--- src/rtl/seg_scan_driver.sv ---
// Four-digit multiplexed 7-segment scanner with a double-buffered display word,
// per-slot dead time and optional leading-zero blanking.
module seg_scan_driver #(
  parameter int TICK_DIV = 100000,
  parameter int DEAD     = 4
) (
  input  logic        clk,
  input  logic        rst,
  input  logic        data_valid,
  input  logic [31:0] data_in,
  input  logic        page,
  input  logic        blank_lz,
  output logic [3:0]  anode,
  output logic [6:0]  seg,
  output logic        frame_done
);

  localparam int            PW     = (TICK_DIV > 1) ? $clog2(TICK_DIV) : 1;
  localparam logic [PW-1:0] LAST   = PW'(TICK_DIV - 1);
  localparam logic [PW-1:0] DEAD_C = PW'(DEAD);

  logic [PW-1:0] prescaler;
  logic [1:0]    digit;
  logic [31:0]   shadow;
  logic [31:0]   display;
  logic          page_q;

  logic          tick;
  logic          boundary;
  logic [15:0]   half;
  logic [3:0]    nibble;
  logic          blanked;
  logic          lit;
  logic [3:0]    anode_next;
  logic [6:0]    seg_next;

  function automatic logic [6:0] hex7(input logic [3:0] v);
    case (v)
      4'h0:    hex7 = 7'b1000000;
      4'h1:    hex7 = 7'b1111001;
      4'h2:    hex7 = 7'b0100100;
      4'h3:    hex7 = 7'b0110000;
      4'h4:    hex7 = 7'b0011001;
      4'h5:    hex7 = 7'b0010010;
      4'h6:    hex7 = 7'b0000010;
      4'h7:    hex7 = 7'b1111000;
      4'h8:    hex7 = 7'b0000000;
      4'h9:    hex7 = 7'b0010000;
      4'hA:    hex7 = 7'b0001000;
      4'hB:    hex7 = 7'b0000011;
      4'hC:    hex7 = 7'b1000110;
      4'hD:    hex7 = 7'b0100001;
      4'hE:    hex7 = 7'b0000110;
      default: hex7 = 7'b0001110;
    endcase
  endfunction

  assign tick     = (prescaler == LAST);
  assign boundary = tick && (digit == 2'd3);

  always_ff @(posedge clk or posedge rst) begin
    if (rst) begin
      prescaler <= '0;
      digit     <= '0;
      shadow    <= '0;
      display   <= '0;
      page_q    <= 1'b0;
    end else begin
      prescaler <= tick ? '0 : prescaler + 1'b1;
      if (tick)
        digit <= digit + 2'd1;
      if (data_valid)
        shadow <= data_in;
      // NOTE: non-blocking assignments mean display samples shadow's value from
      // before this edge, so a capture on the boundary cycle waits a full frame.
      if (boundary) begin
        display <= shadow;
        page_q  <= page;
      end
    end
  end

  always_comb begin
    // NOTE: every signal gets a default first so no path can infer a latch.
    blanked    = 1'b0;
    half       = page_q ? display[31:16] : display[15:0];
    nibble     = half[{digit, 2'b00} +: 4];
    case (digit)
      2'd1:    blanked = blank_lz && (half[15:4]  == 12'h000);
      2'd2:    blanked = blank_lz && (half[15:8]  == 8'h00);
      2'd3:    blanked = blank_lz && (half[15:12] == 4'h0);
      default: blanked = 1'b0;
    endcase
    lit        = (prescaler >= DEAD_C) && !blanked;
    anode_next = lit ? ~(4'b0001 << digit) : 4'b1111;
    seg_next   = lit ? hex7(nibble) : 7'b1111111;
  end

  always_ff @(posedge clk or posedge rst) begin
    if (rst) begin
      anode      <= 4'b1111;
      seg        <= 7'b1111111;
      frame_done <= 1'b0;
    end else begin
      anode      <= anode_next;
      seg        <= seg_next;
      frame_done <= boundary;
    end
  end

endmodule

--- config.mk ---
export PLATFORM = asap7
export DESIGN_NAME = seg_scan_driver
export DESIGN_NICKNAME = d
export VERILOG_FILES = /design/src/rtl/seg_scan_driver.sv
export SDC_FILE = /design/constraint.sdc
export NUM_CORES = 1
export LEC_CHECK = 0
export BUFFER_PORTS_ARGS = -buffer_cell BUFx4_ASAP7_75t_R
export CAP_MARGIN = 20
export CORE_MARGIN = 1.2
export CORE_UTILIZATION = 45
export CORNER = TC
export DETAILED_ROUTE_END_ITERATION = 10
export HOLD_SLACK_MARGIN = 10.0
export PLACE_DENSITY = 0.68
export SLEW_MARGIN = 25
export SYNTH_ARGS = -nofsm -noshare
export SYNTH_HDL_FRONTEND = slang
export SYNTH_SLANG_ARGS = --single-unit
export TNS_END_PERCENT = 30
--- constraint.sdc ---
# times in ps, capacitances in fF
create_clock -name clk -period 535 [get_ports clk]
set_clock_uncertainty 10 [all_clocks]
set_input_delay 26.75 -clock clk [delete_from_list [all_inputs] [get_ports clk]]
set_output_delay 26.75 -clock clk [all_outputs]
set_load 3 [all_outputs]
==> out/summary.md, run 1 <==
## Timing
* final number of max-transition violations: 0
* share of the clock period used by the worst path: 80.8%
* final critical-path required period: 432 ps
* endpoints failing hold: 0
* total setup violations reported at the end of the flow: 0
* Setup TNS: 0 ps
* pin slew with the least headroom to its limit: 208 ps
* Max Clock Freq: 2310 MHz
* max-slew headroom at the worst pin: 35.0%
* RSZ-0062 raised after global routing: false

## Yosys
* unique cell type count in the Yosys netlist: 33
* YS warnings: 1
* proportion of synthesized chip area in sequential cells: 54.8%
* share of synthesized flip-flops with an asynchronous set or reset: 100%
* cell types occupying the most area after synthesis: DFFASRHQNx1, AND2x2, NAND2x1
* Syn Std Cell Area: 66.4 um^2
* top cell types by occurrence after synthesis: DFFASRHQNx1, AND2x2, NAND2x1, OA21x2, AOI21x1
* largest area contributor in the synthesized netlist: DFFASRHQNx1
* Post-Synthesis Cells: 411
* Post-Synthesis Mean Instance Area: 0.161 um^2
* Seq cells post-synth: 96
* dominant cell by count in the synthesized netlist: DFFASRHQNx1
* Most used DFF post-synth: DFFASRHQNx1
* area share of the leading cell type in the synthesized netlist: 54.8%

## Detailed routing
* DRT antenna net count: 0
* detailed-router iteration count before antenna repair: 3
* highest routing layer actually used: M5
* M4 wire len: 87 um
* initial drt markers: 141
* Routed WL per cell: 1.57 um
* Detailed Route WL: 1170 um
* routed via count: 4,491
* average via count per standard cell: 6.04
* M3 routed wirelength: 589 um
* total DRC errors in the routed layout: 0
* sum of routed wire segments on M2: 452 um

## Power
* Worst VDD drop: 1.13 mV
* Pwr Density: 3750 nW/um^2
* leakage power summed over all cells: 67.0 nW

## Critical path
* start-to-end type of the worst setup path: flop to flop
* arrival time at the worst endpoint: 472 ps
* Critical Path Start Type: flop
* register-to-register setup slack: 103 ps
* Req. time, crit path: 574 ps
* Worst setup EP type: flop
* largest fanout of any net on the critical path: 7

## Placement
* count of buffers inserted at the top-level ports: 48
* Area after DPL: 77.1 um^2
* global placement routability congestion: 0.561
* hpwl dp: 817 um

## Clocking
* clk buf depth: 2
* CTS Root Cell: BUFx4
* total clock sinks: 96
* clock-pin slew reported for the worst setup and hold paths after clock tree synthesis: 27 ps
* number of H-tree levels: 3
* clock latency of the later-clocked register in the worst-skew pair: 66 ps
* CTS tree: done
* number of buffers inserted during clock tree synthesis: 9

## Floorplanning
* Die W: 14.5 um
* Die Height: 14.5 um
* core box area: 144 um^2
* Top-Level Pins: 49
* floorplan row count: 44
* Die Outline Area: 212 um^2
* starting utilization of the core area: 46.2%

## Global routing
* GRT Residual Overflow: 0
* global-route total usage across every layer: 7.08%
* number of global-route vias before repair: 4,293
* largest net degree at the start of global routing: 50
* global-route wire length before repair: 1960 um

## Cells and area
* number of nets in the layout: 689
* Area Growth Syn to Fin: 30.0%
* diodes inserted: 0
* Finished Core Util: 60.0%
* fraction of layout instances using a drive strength above 1: 44.1%
* Post-Layout Inst Area: 86.3 um^2

## Job
* max-cap check violation count: 0

## Run status
* run status: complete, no violations

## Min path
* hold crit path type: input pin to flop

-- path summary, 6_finish.rpt --
kind / startpoint / endpoint / cells after the start
setup / recovery: prescaler[0]$_DFF_PP0_ / prescaler[15]$_DFF_PP0_ / 7
hold / removal: data_valid / shadow[4]$_DFFE_PP0P_ / 3
setup reg to reg: prescaler[0]$_DFF_PP0_ / prescaler[15]$_DFF_PP0_ / 7
hold reg to reg: shadow[24]$_DFFE_PP0P_ / display[24]$_DFFE_PP0P_ / 1
max in group asynchronous: rst / display[10]$_DFFE_PP0P_ / 5
min in group asynchronous: rst / prescaler[12]$_DFF_PP0_ / 4
-- layout make-up --
type | count | area, um^2
clock buffer | 14 | 1.72
clock inverter | 1 | 0.102
fill | 745 | 57.4
inverter | 24 | 1.09
multi-input combinational | 269 | 27.3
sequential | 96 | 36.4
tap | 88 | 2.57
tie | 96 | 4.20
timing repair buffer | 156 | 12.9
-- worst max-delay path, stage by stage, from the launching register on --
cell and delay (ps):
DFFASRHQNx1 80, OR5x1 68, OR4x1 57, OR3x1 47, OR4x1 52, OR3x1 43
XOR2x2 38, AND2x2 19
-- registers in the layout, indices dropped and copies added (netlist names) --
name        count
anode           4
digit           2
display        32
frame_done      1
page_q          1
prescaler      17
seg             7
shadow         32
-- cell usage in the layout, fill, tap and decap left out --
| cell | instances |
|---|---|
| BUFx3 | 7 |
| DFFASRHQNx1 | 96 |
| AO21x2 | 1 |
| AND4x1 | 1 |
| BUFx2 | 102 |
| XOR2x2 | 9 |
| AND3x1 | 4 |
| OA21x2 | 38 |
| BUFx10 | 1 |
| INVx1 | 22 |
| OR2x2 | 5 |
| OR4x1 | 5 |
| AND2x2 | 53 |
| NAND2x1 | 48 |
| AO33x2 | 1 |
| OAI22x1 | 1 |
| NOR3x1 | 3 |
| OA211x2 | 6 |
| AO21x1 | 14 |
| NAND3x1 | 1 |
| OR3x1 | 13 |
| OAI21x1 | 6 |
| AOI211x1 | 1 |
| NOR2x1 | 11 |
| AO32x1 | 3 |
| INVx5 | 1 |
| AO22x1 | 1 |
| BUFx8 | 3 |
| BUFx4 | 57 |
| AOI21x1 | 29 |
| INVx3 | 1 |
| AND5x1 | 5 |
| MAJx2 | 1 |
| OA22x2 | 1 |
| TIEHIx1 | 96 |
| OR5x1 | 2 |
| AO221x1 | 5 |
| INVx2 | 1 |
| XNOR2x2 | 1 |
-- stage by stage --
| step | setup WS [ps] | hold WS [ps] | power [mW] | cells |
|---|---|---|---|---|
| 2_1_floorplan | 115 | 27.2 | 0.178 | 506 |
| 3_3_place_gp | 114 | 46.8 | 0.187 | 628 |
| 3_5_place_dp | 110 | 47.6 | 0.188 | 628 |
| 4_1_cts | 104 | 10.1 | 0.323 | 730 |
| 5_1_grt | 93.0 | 12.7 | 0.334 | 744 |
| 6_report | 103 | 14.5 | 0.324 | 744 |
-- layer usage --
| metal | vias up | track usage (%) |
|---|---|---|
| M1 | 1766 | - |
| M2 | 2512 | 15.8 |
| M3 | 181 | 14.1 |
| M4 | 32 | 2.53 |
| M5 | 0 | 2.26 |
| M6 | 0 | 0 |
| M7 | - | 0 |
-- logic make-up (layout without fill, tap and decap cells) --
family	count (synthesis)	after routing	synth area share [%]
other	1	96	0.0659
flip-flops	96	96	54.8
buffers and inverters	45	195	3.91
adder cells (fa/ha/maj)	1	1	0.198
XOR/XNOR	10	10	2.42
AO/OA/AOI/OAI	107	107	17.8
AND/OR/NAND/NOR	151	151	20.8
-- report_power, final --
part           switching, mW  internal [mW]  total (mW)
clock network         0.0671         0.0598       0.127
registers            0.00622          0.147       0.153
logic                 0.0194         0.0244      0.0438
-- timing repair --
item	CTS	global route
setup buffers	0	0
endpoints found under the setup margin	0	0
resized for setup	0	0
hold buffers	87	14
hold endpoints to repair	69	14
Note: power is estimated with default switching activity, not from simulation.
==> inputs of run 2 (changes only) <==
ABC_AREA = 1   (was unset)
clock period = 450 ps   (was 535 ps; I/O delays follow)
==> out/summary.md, run 2 <==
## Clocking
* clock latency of the later-clocked register in the worst-skew pair: 66 ps
* # hold bufs at CTS: 101
* CTS tree: done
* Post-CTS Setup Bufs: 0
* post-CTS resize count: 0
* number of H-tree levels: 3
* clock-pin slew reported for the worst setup and hold paths after clock tree synthesis: 27 ps
* number of buffers inserted during clock tree synthesis: 9
* clk buf depth: 2
* total clock sinks: 96
* CTS Root Cell: BUFx4

## Timing
* final number of max-transition violations: 0
* share of the clock period used by the worst path: 85.0%
* Final WS setup: 67.7 ps
* Setup TNS: 0 ps
* endpoints failing hold: 0
* max-slew headroom at the worst pin: 46.1%
* RSZ-0062 raised after global routing: false
* total setup violations reported at the end of the flow: 0
* pin slew with the least headroom to its limit: 172 ps
* Max Clock Freq: 2620 MHz
* final critical-path required period: 382 ps

## Cells and area
* Area Growth Syn to Fin: 25.4%
* Finished Core Util: 58.7%
* Regs by FF count: display x32, shadow x32, prescaler x17
* most common library cell in the layout ignoring fill and taps: BUFx2
* final non-filler cell total: 877
* diodes inserted: 0
* number of nets in the layout: 815
* fraction of layout instances using a drive strength above 1: 26.9%
* most frequent cells in the layout: BUFx2, OAI21x1, DFFASRHQNx1, TIEHIx1, NOR2x1
* Post-Layout Inst Area: 97.0 um^2

## Yosys
* Seq cells post-synth: 96
* Post-Synthesis Mean Instance Area: 0.143 um^2
* cell types occupying the most area after synthesis: DFFASRHQNx1, OAI21x1, NOR2x1
* Most used DFF post-synth: DFFASRHQNx1
* Post-Synthesis Cells: 541
* YS warnings: 1
* proportion of synthesized chip area in sequential cells: 47.1%
* largest area contributor in the synthesized netlist: DFFASRHQNx1
* Syn Std Cell Area: 77.3 um^2
* top cell types by occurrence after synthesis: OAI21x1, DFFASRHQNx1, NOR2x1, INVx1, NAND2x1
* unique cell type count in the Yosys netlist: 29
* share of synthesized flip-flops with an asynchronous set or reset: 100%
* area share of the leading cell type in the synthesized netlist: 47.1%
* dominant cell by count in the synthesized netlist: OAI21x1

## Critical path
* largest fanout of any net on the critical path: 24
* Critical Path Start Type: flop
* Worst setup EP type: flop
* arrival time at the worst endpoint: 430 ps
* Req. time, crit path: 498 ps
* start-to-end type of the worst setup path: flop to flop

## Min path
* hold crit path type: input pin to async pin

## Floorplanning
* Die Outline Area: 240 um^2
* starting utilization of the core area: 46.8%
* core box area: 165 um^2
* Top-Level Pins: 49
* Die Height: 15.5 um
* floorplan row count: 47
* Die W: 15.5 um

## Run status
* run status: complete, no violations

## Power
* leakage power summed over all cells: 74.9 nW
* Worst VDD drop: 1.27 mV
* Pwr Density: 3940 nW/um^2

## Placement
* count of buffers inserted at the top-level ports: 48
* global placement routability congestion: 0.565
* Area after DPL: 87.7 um^2
* Post-Place Setup Slack: 88.6 ps
* placed cell count: 760
* hpwl dp: 976 um

## Global routing
* number of global-route vias before repair: 5,086
* global-route total usage across every layer: 7.24%
* GRT Residual Overflow: 0
* largest net degree at the start of global routing: 65
* global-route wire length before repair: 2340 um

## Detailed routing
* DRT antenna net count: 0
* initial drt markers: 96
* average via count per standard cell: 5.94
* detailed-router iteration count before antenna repair: 4
* Routed WL per cell: 1.54 um
* total DRC errors in the routed layout: 0
* Detailed Route WL: 1350 um
* routed via count: 5,208

## Job
* max-cap check violation count: 0

-- run 2: power by group --
| group | total [mW] | switching (mW) | internal, mW |
|---|---|---|---|
| combinational | 0.0519 | 0.0238 | 0.0280 |
| clock | 0.152 | 0.0795 | 0.0729 |
| sequential | 0.178 | 0.00761 | 0.170 |
-- run 2: worst max-delay path, cell delays in order, from the launching register on --
cell and delay [ps]:
DFFASRHQNx1 98, NOR2x2 49, INVx4 39, BUFx3 61
NOR2x1 44, NAND2x1 19, BUFx2 22, OAI21x1 12
-- run 2: final timing paths --
path / start / to / slack (ps) / depth (start not counted)
worst max register to register: digit[0]$_DFFE_PP0P_ / page_q$_DFFE_PP0P_ / 68 / 7
worst min register to register: shadow[9]$_DFFE_PP0P_ / display[9]$_DFFE_PP0P_ / 44 / 1
max in group asynchronous: rst / display[24]$_DFFE_PP0P_ / 286 / 5
worst max-delay path: digit[0]$_DFFE_PP0P_ / page_q$_DFFE_PP0P_ / 68 / 7
worst min-delay path: rst / shadow[3]$_DFFE_PP0P_ / 19 / 4
min in group clk: data_in[18] / shadow[18]$_DFFE_PP0P_ / 20 / 5
-- run 2: cell families (layout without fill, tap and decap cells) --
group,count (synthesis),after routing,synth area share (%)
AND/OR/NAND/NOR,183,183,22.1
AO/OA/AOI/OAI,150,150,21.4
buffers and inverters,101,248,7.30
flip-flops,96,96,47.1
XOR/XNOR,10,10,2.07
other,1,96,0.0566
-- run 2: area by class of cell --
class	instances	area, um^2
fillers	878	68.2
multi-input cells	343	35.2
well taps	94	2.74
flip-flops and latches	96	36.4
clock buffers	15	1.79
repair buffers	156	13.0
inverters	76	3.48
clock inverters	1	0.0875
tie cells	96	4.20
-- run 2: through the flow --
stage | power, mW | hold slack [ps]
floorplan | 0.206 | 19.6
global route | 0.395 | 15.1
finish | 0.382 | 18.9
CTS | 0.384 | 17.5
global placement | 0.216 | 42.3
detailed placement | 0.217 | 43.4
-- run 2: routing by layer --
metal / wire [um] / GRT usage [%] / vias up / part of all wire (%)
M7: 0 / 0 / - / 0
M6: 0 / 0 / 0 / 0
M5: 50 / 2.73 / 0 / 3.7
M4: 77 / 1.84 / 41 / 5.7
M3: 694 / 14.9 / 187 / 51
M2: 527 / 15.9 / 2896 / 39
M1: - / - / 2084 / -
==> inputs of run 3 (changes only) <==
ABC_AREA = 0   (was 1)
PLACE_DENSITY = 0.71   (was 0.68)
clock period = 330 ps   (was 450 ps; I/O delays follow)
==> out/summary.md, run 3 (same netlist as run 1, synthesis figures left out) <==
## Run status
* run status: finished with violations
* violated checks: negative setup slack

## Floorplanning
* Die W: 14.5 um
* starting utilization of the core area: 46.2%
* Die Height: 14.5 um
* Die Outline Area: 212 um^2
* Top-Level Pins: 49
* floorplan row count: 44
* core box area: 144 um^2

## Clocking
* CTS Root Cell: BUFx4
* number of buffers inserted during clock tree synthesis: 9
* clock latency of the later-clocked register in the worst-skew pair: 66 ps
* number of H-tree levels: 3
* clk buf depth: 2
* total clock sinks: 96
* clock-pin slew reported for the worst setup and hold paths after clock tree synthesis: 28 ps
* CTS tree: done

## Detailed routing
* M4 wire len: 71 um
* average via count per standard cell: 5.98
* routed via count: 4,638
* total DRC errors in the routed layout: 0
* M3 routed wirelength: 647 um
* DRT antenna net count: 0
* detailed-router iteration count before antenna repair: 4
* Routed WL per cell: 1.58 um
* initial drt markers: 134
* Detailed Route WL: 1220 um
* sum of routed wire segments on M2: 464 um

## Job
* max-cap check violation count: 0

## Critical path
* largest fanout of any net on the critical path: 3
* Worst setup EP type: flop
* Critical Path Start Type: flop
* start-to-end type of the worst setup path: flop to flop
* Req. time, crit path: 368 ps
* Slowest-stage cell, CP: DFFASRHQNx1
* chain of cells forming the critical path: OR5x1 > OR4x1 > OR3x1 > OR4x1 > OR3x1 > XOR2x2 > AND2x2
* critical path's largest stage delay: 64 ps
* arrival time at the worst endpoint: 389 ps

## Min path
* hold crit path type: input pin to flop

## Global routing
* GRT Residual Overflow: 0
* global-route total usage across every layer: 7.52%
* number of global-route vias before repair: 4,474
* largest net degree at the start of global routing: 43
* global-route wire length before repair: 2070 um

## Placement
* count of buffers inserted at the top-level ports: 48
* hpwl dp: 886 um
* placed cell count: 653
* global placement routability congestion: 0.561

## Cells and area
* most frequent cells in the layout: BUFx2, DFFASRHQNx1, TIEHIx1
* number of nets in the layout: 719
* diodes inserted: 0
* fraction of layout instances using a drive strength above 1: 46.7%
* final non-filler cell total: 775
* Regs by FF count: display x32, shadow x32, prescaler x17
* Area Growth Syn to Fin: 34.9%
* most common library cell in the layout ignoring fill and taps: BUFx2

## Timing
* Final WS setup: -21.0 ps
* final number of max-transition violations: 0
* total setup violations reported at the end of the flow: 3
* RSZ-0062 raised after global routing: true
* final critical-path required period: 351 ps
* final worst hold slack: 16.6 ps
* endpoints failing hold: 0
* pin slew with the least headroom to its limit: 143 ps
* Max Clock Freq: 2850 MHz
* share of the clock period used by the worst path: 106%
* max-slew headroom at the worst pin: 55.4%

## Power
* leakage power summed over all cells: 74.9 nW
* Worst VDD drop: 2.11 mV
* Pwr Density: 5890 nW/um^2

run 3: cell types whose count changed in the layout (fill, tap and decap cells not counted), moves of 18 or more:
cell / before / now
OAI21x1: 97 / 6
NOR2x1: 89 / 11
INVx1: 69 / 22
AND2x2: 7 / 52
OA21x2: 3 / 38
BUFx3: 4 / 25
AO21x1: 32 / 14
run 3: cell type report:
type	instances	area (um^2)
Fill cell	704	54.2
Sequential cell	96	36.4
Multi-Input combinational cell	269	27.4
Timing Repair Buffer	186	16.1
Tie cell	96	4.20
Tap cell	88	2.57
Clock buffer	13	1.57
Inverter	24	1.09
Clock inverter	3	0.262
run 3: timing repair:
| action | 4_1_cts | 5_1_grt |
|---|---|---|
| setup buffers | 1 | 2 |
| gates resized for setup | 0 | 7 |
| hold buffers | 103 | 0 |
| pin swaps | 8 | 6 |
| gates cloned | 0 | 0 |
| endpoints found under the setup margin | 6 | 11 |
| endpoints found under the hold margin | 46 | 0 |
run 3: critical path: cells and delay by family (launching register included):
family	cells	cell delay, ps
xor+xnor	1	36
flops	1	64
simple gates	6	223
run 3: metrics by stage:
| stage | util (%) | TNS, ps | total power, mW | cell area [um^2] | worst slack [ps] |
|---|---|---|---|---|---|
| 6_report | 62.3 | -41.2 | 0.527 | 89.6 | -21.0 |
| 5_1_grt | 62.3 | -75.4 | 0.546 | 89.6 | -29.6 |
| 4_1_cts | 62.0 | -36.8 | 0.529 | 89.1 | -21.6 |
| 3_5_place_dp | 55.5 | -32.0 | 0.305 | 79.7 | -16.9 |
| 3_3_place_gp | 55.5 | -26.0 | 0.304 | 79.7 | -13.7 |
| 2_1_floorplan | - | -229 | 0.289 | 70.5 | -78.9 |
run 3: metal layers:
metal / global-route usage, % / vias up / part of all wire [%]
M4: 1.81 / 31 / 5.8
M5: 2.73 / 0 / 3.3
M1: - / 1827 / -
M7: 0 / - / 0
M6: 0 / 0 / 0
M3: 15.6 / 193 / 53
M2: 16.6 / 2587 / 38
run 3: where the power goes:
| part | internal (mW) | switching [mW] |
|---|---|---|
| clock | 0.0921 | 0.112 |
| combinational | 0.0420 | 0.0325 |
| sequential | 0.238 | 0.0101 |
| total | 0.372 | 0.155 |
run 3: final timing paths:
check                                  startpoint                       to  cells past startpoint  slack, ps
setup / recovery           prescaler[0]$_DFF_PP0_  prescaler[15]$_DFF_PP0_                      7        -21
hold / removal                        data_in[21]   shadow[21]$_DFFE_PP0P_                      5         17
setup reg to reg           prescaler[0]$_DFF_PP0_  prescaler[15]$_DFF_PP0_                      7        -21
hold reg to reg             shadow[7]$_DFFE_PP0P_   display[7]$_DFFE_PP0P_                      1         44
max in group asynchronous                     rst  display[21]$_DFFE_PP0P_                      6        229
min in group asynchronous                     rst     digit[1]$_DFFE_PP0P_                      6         28
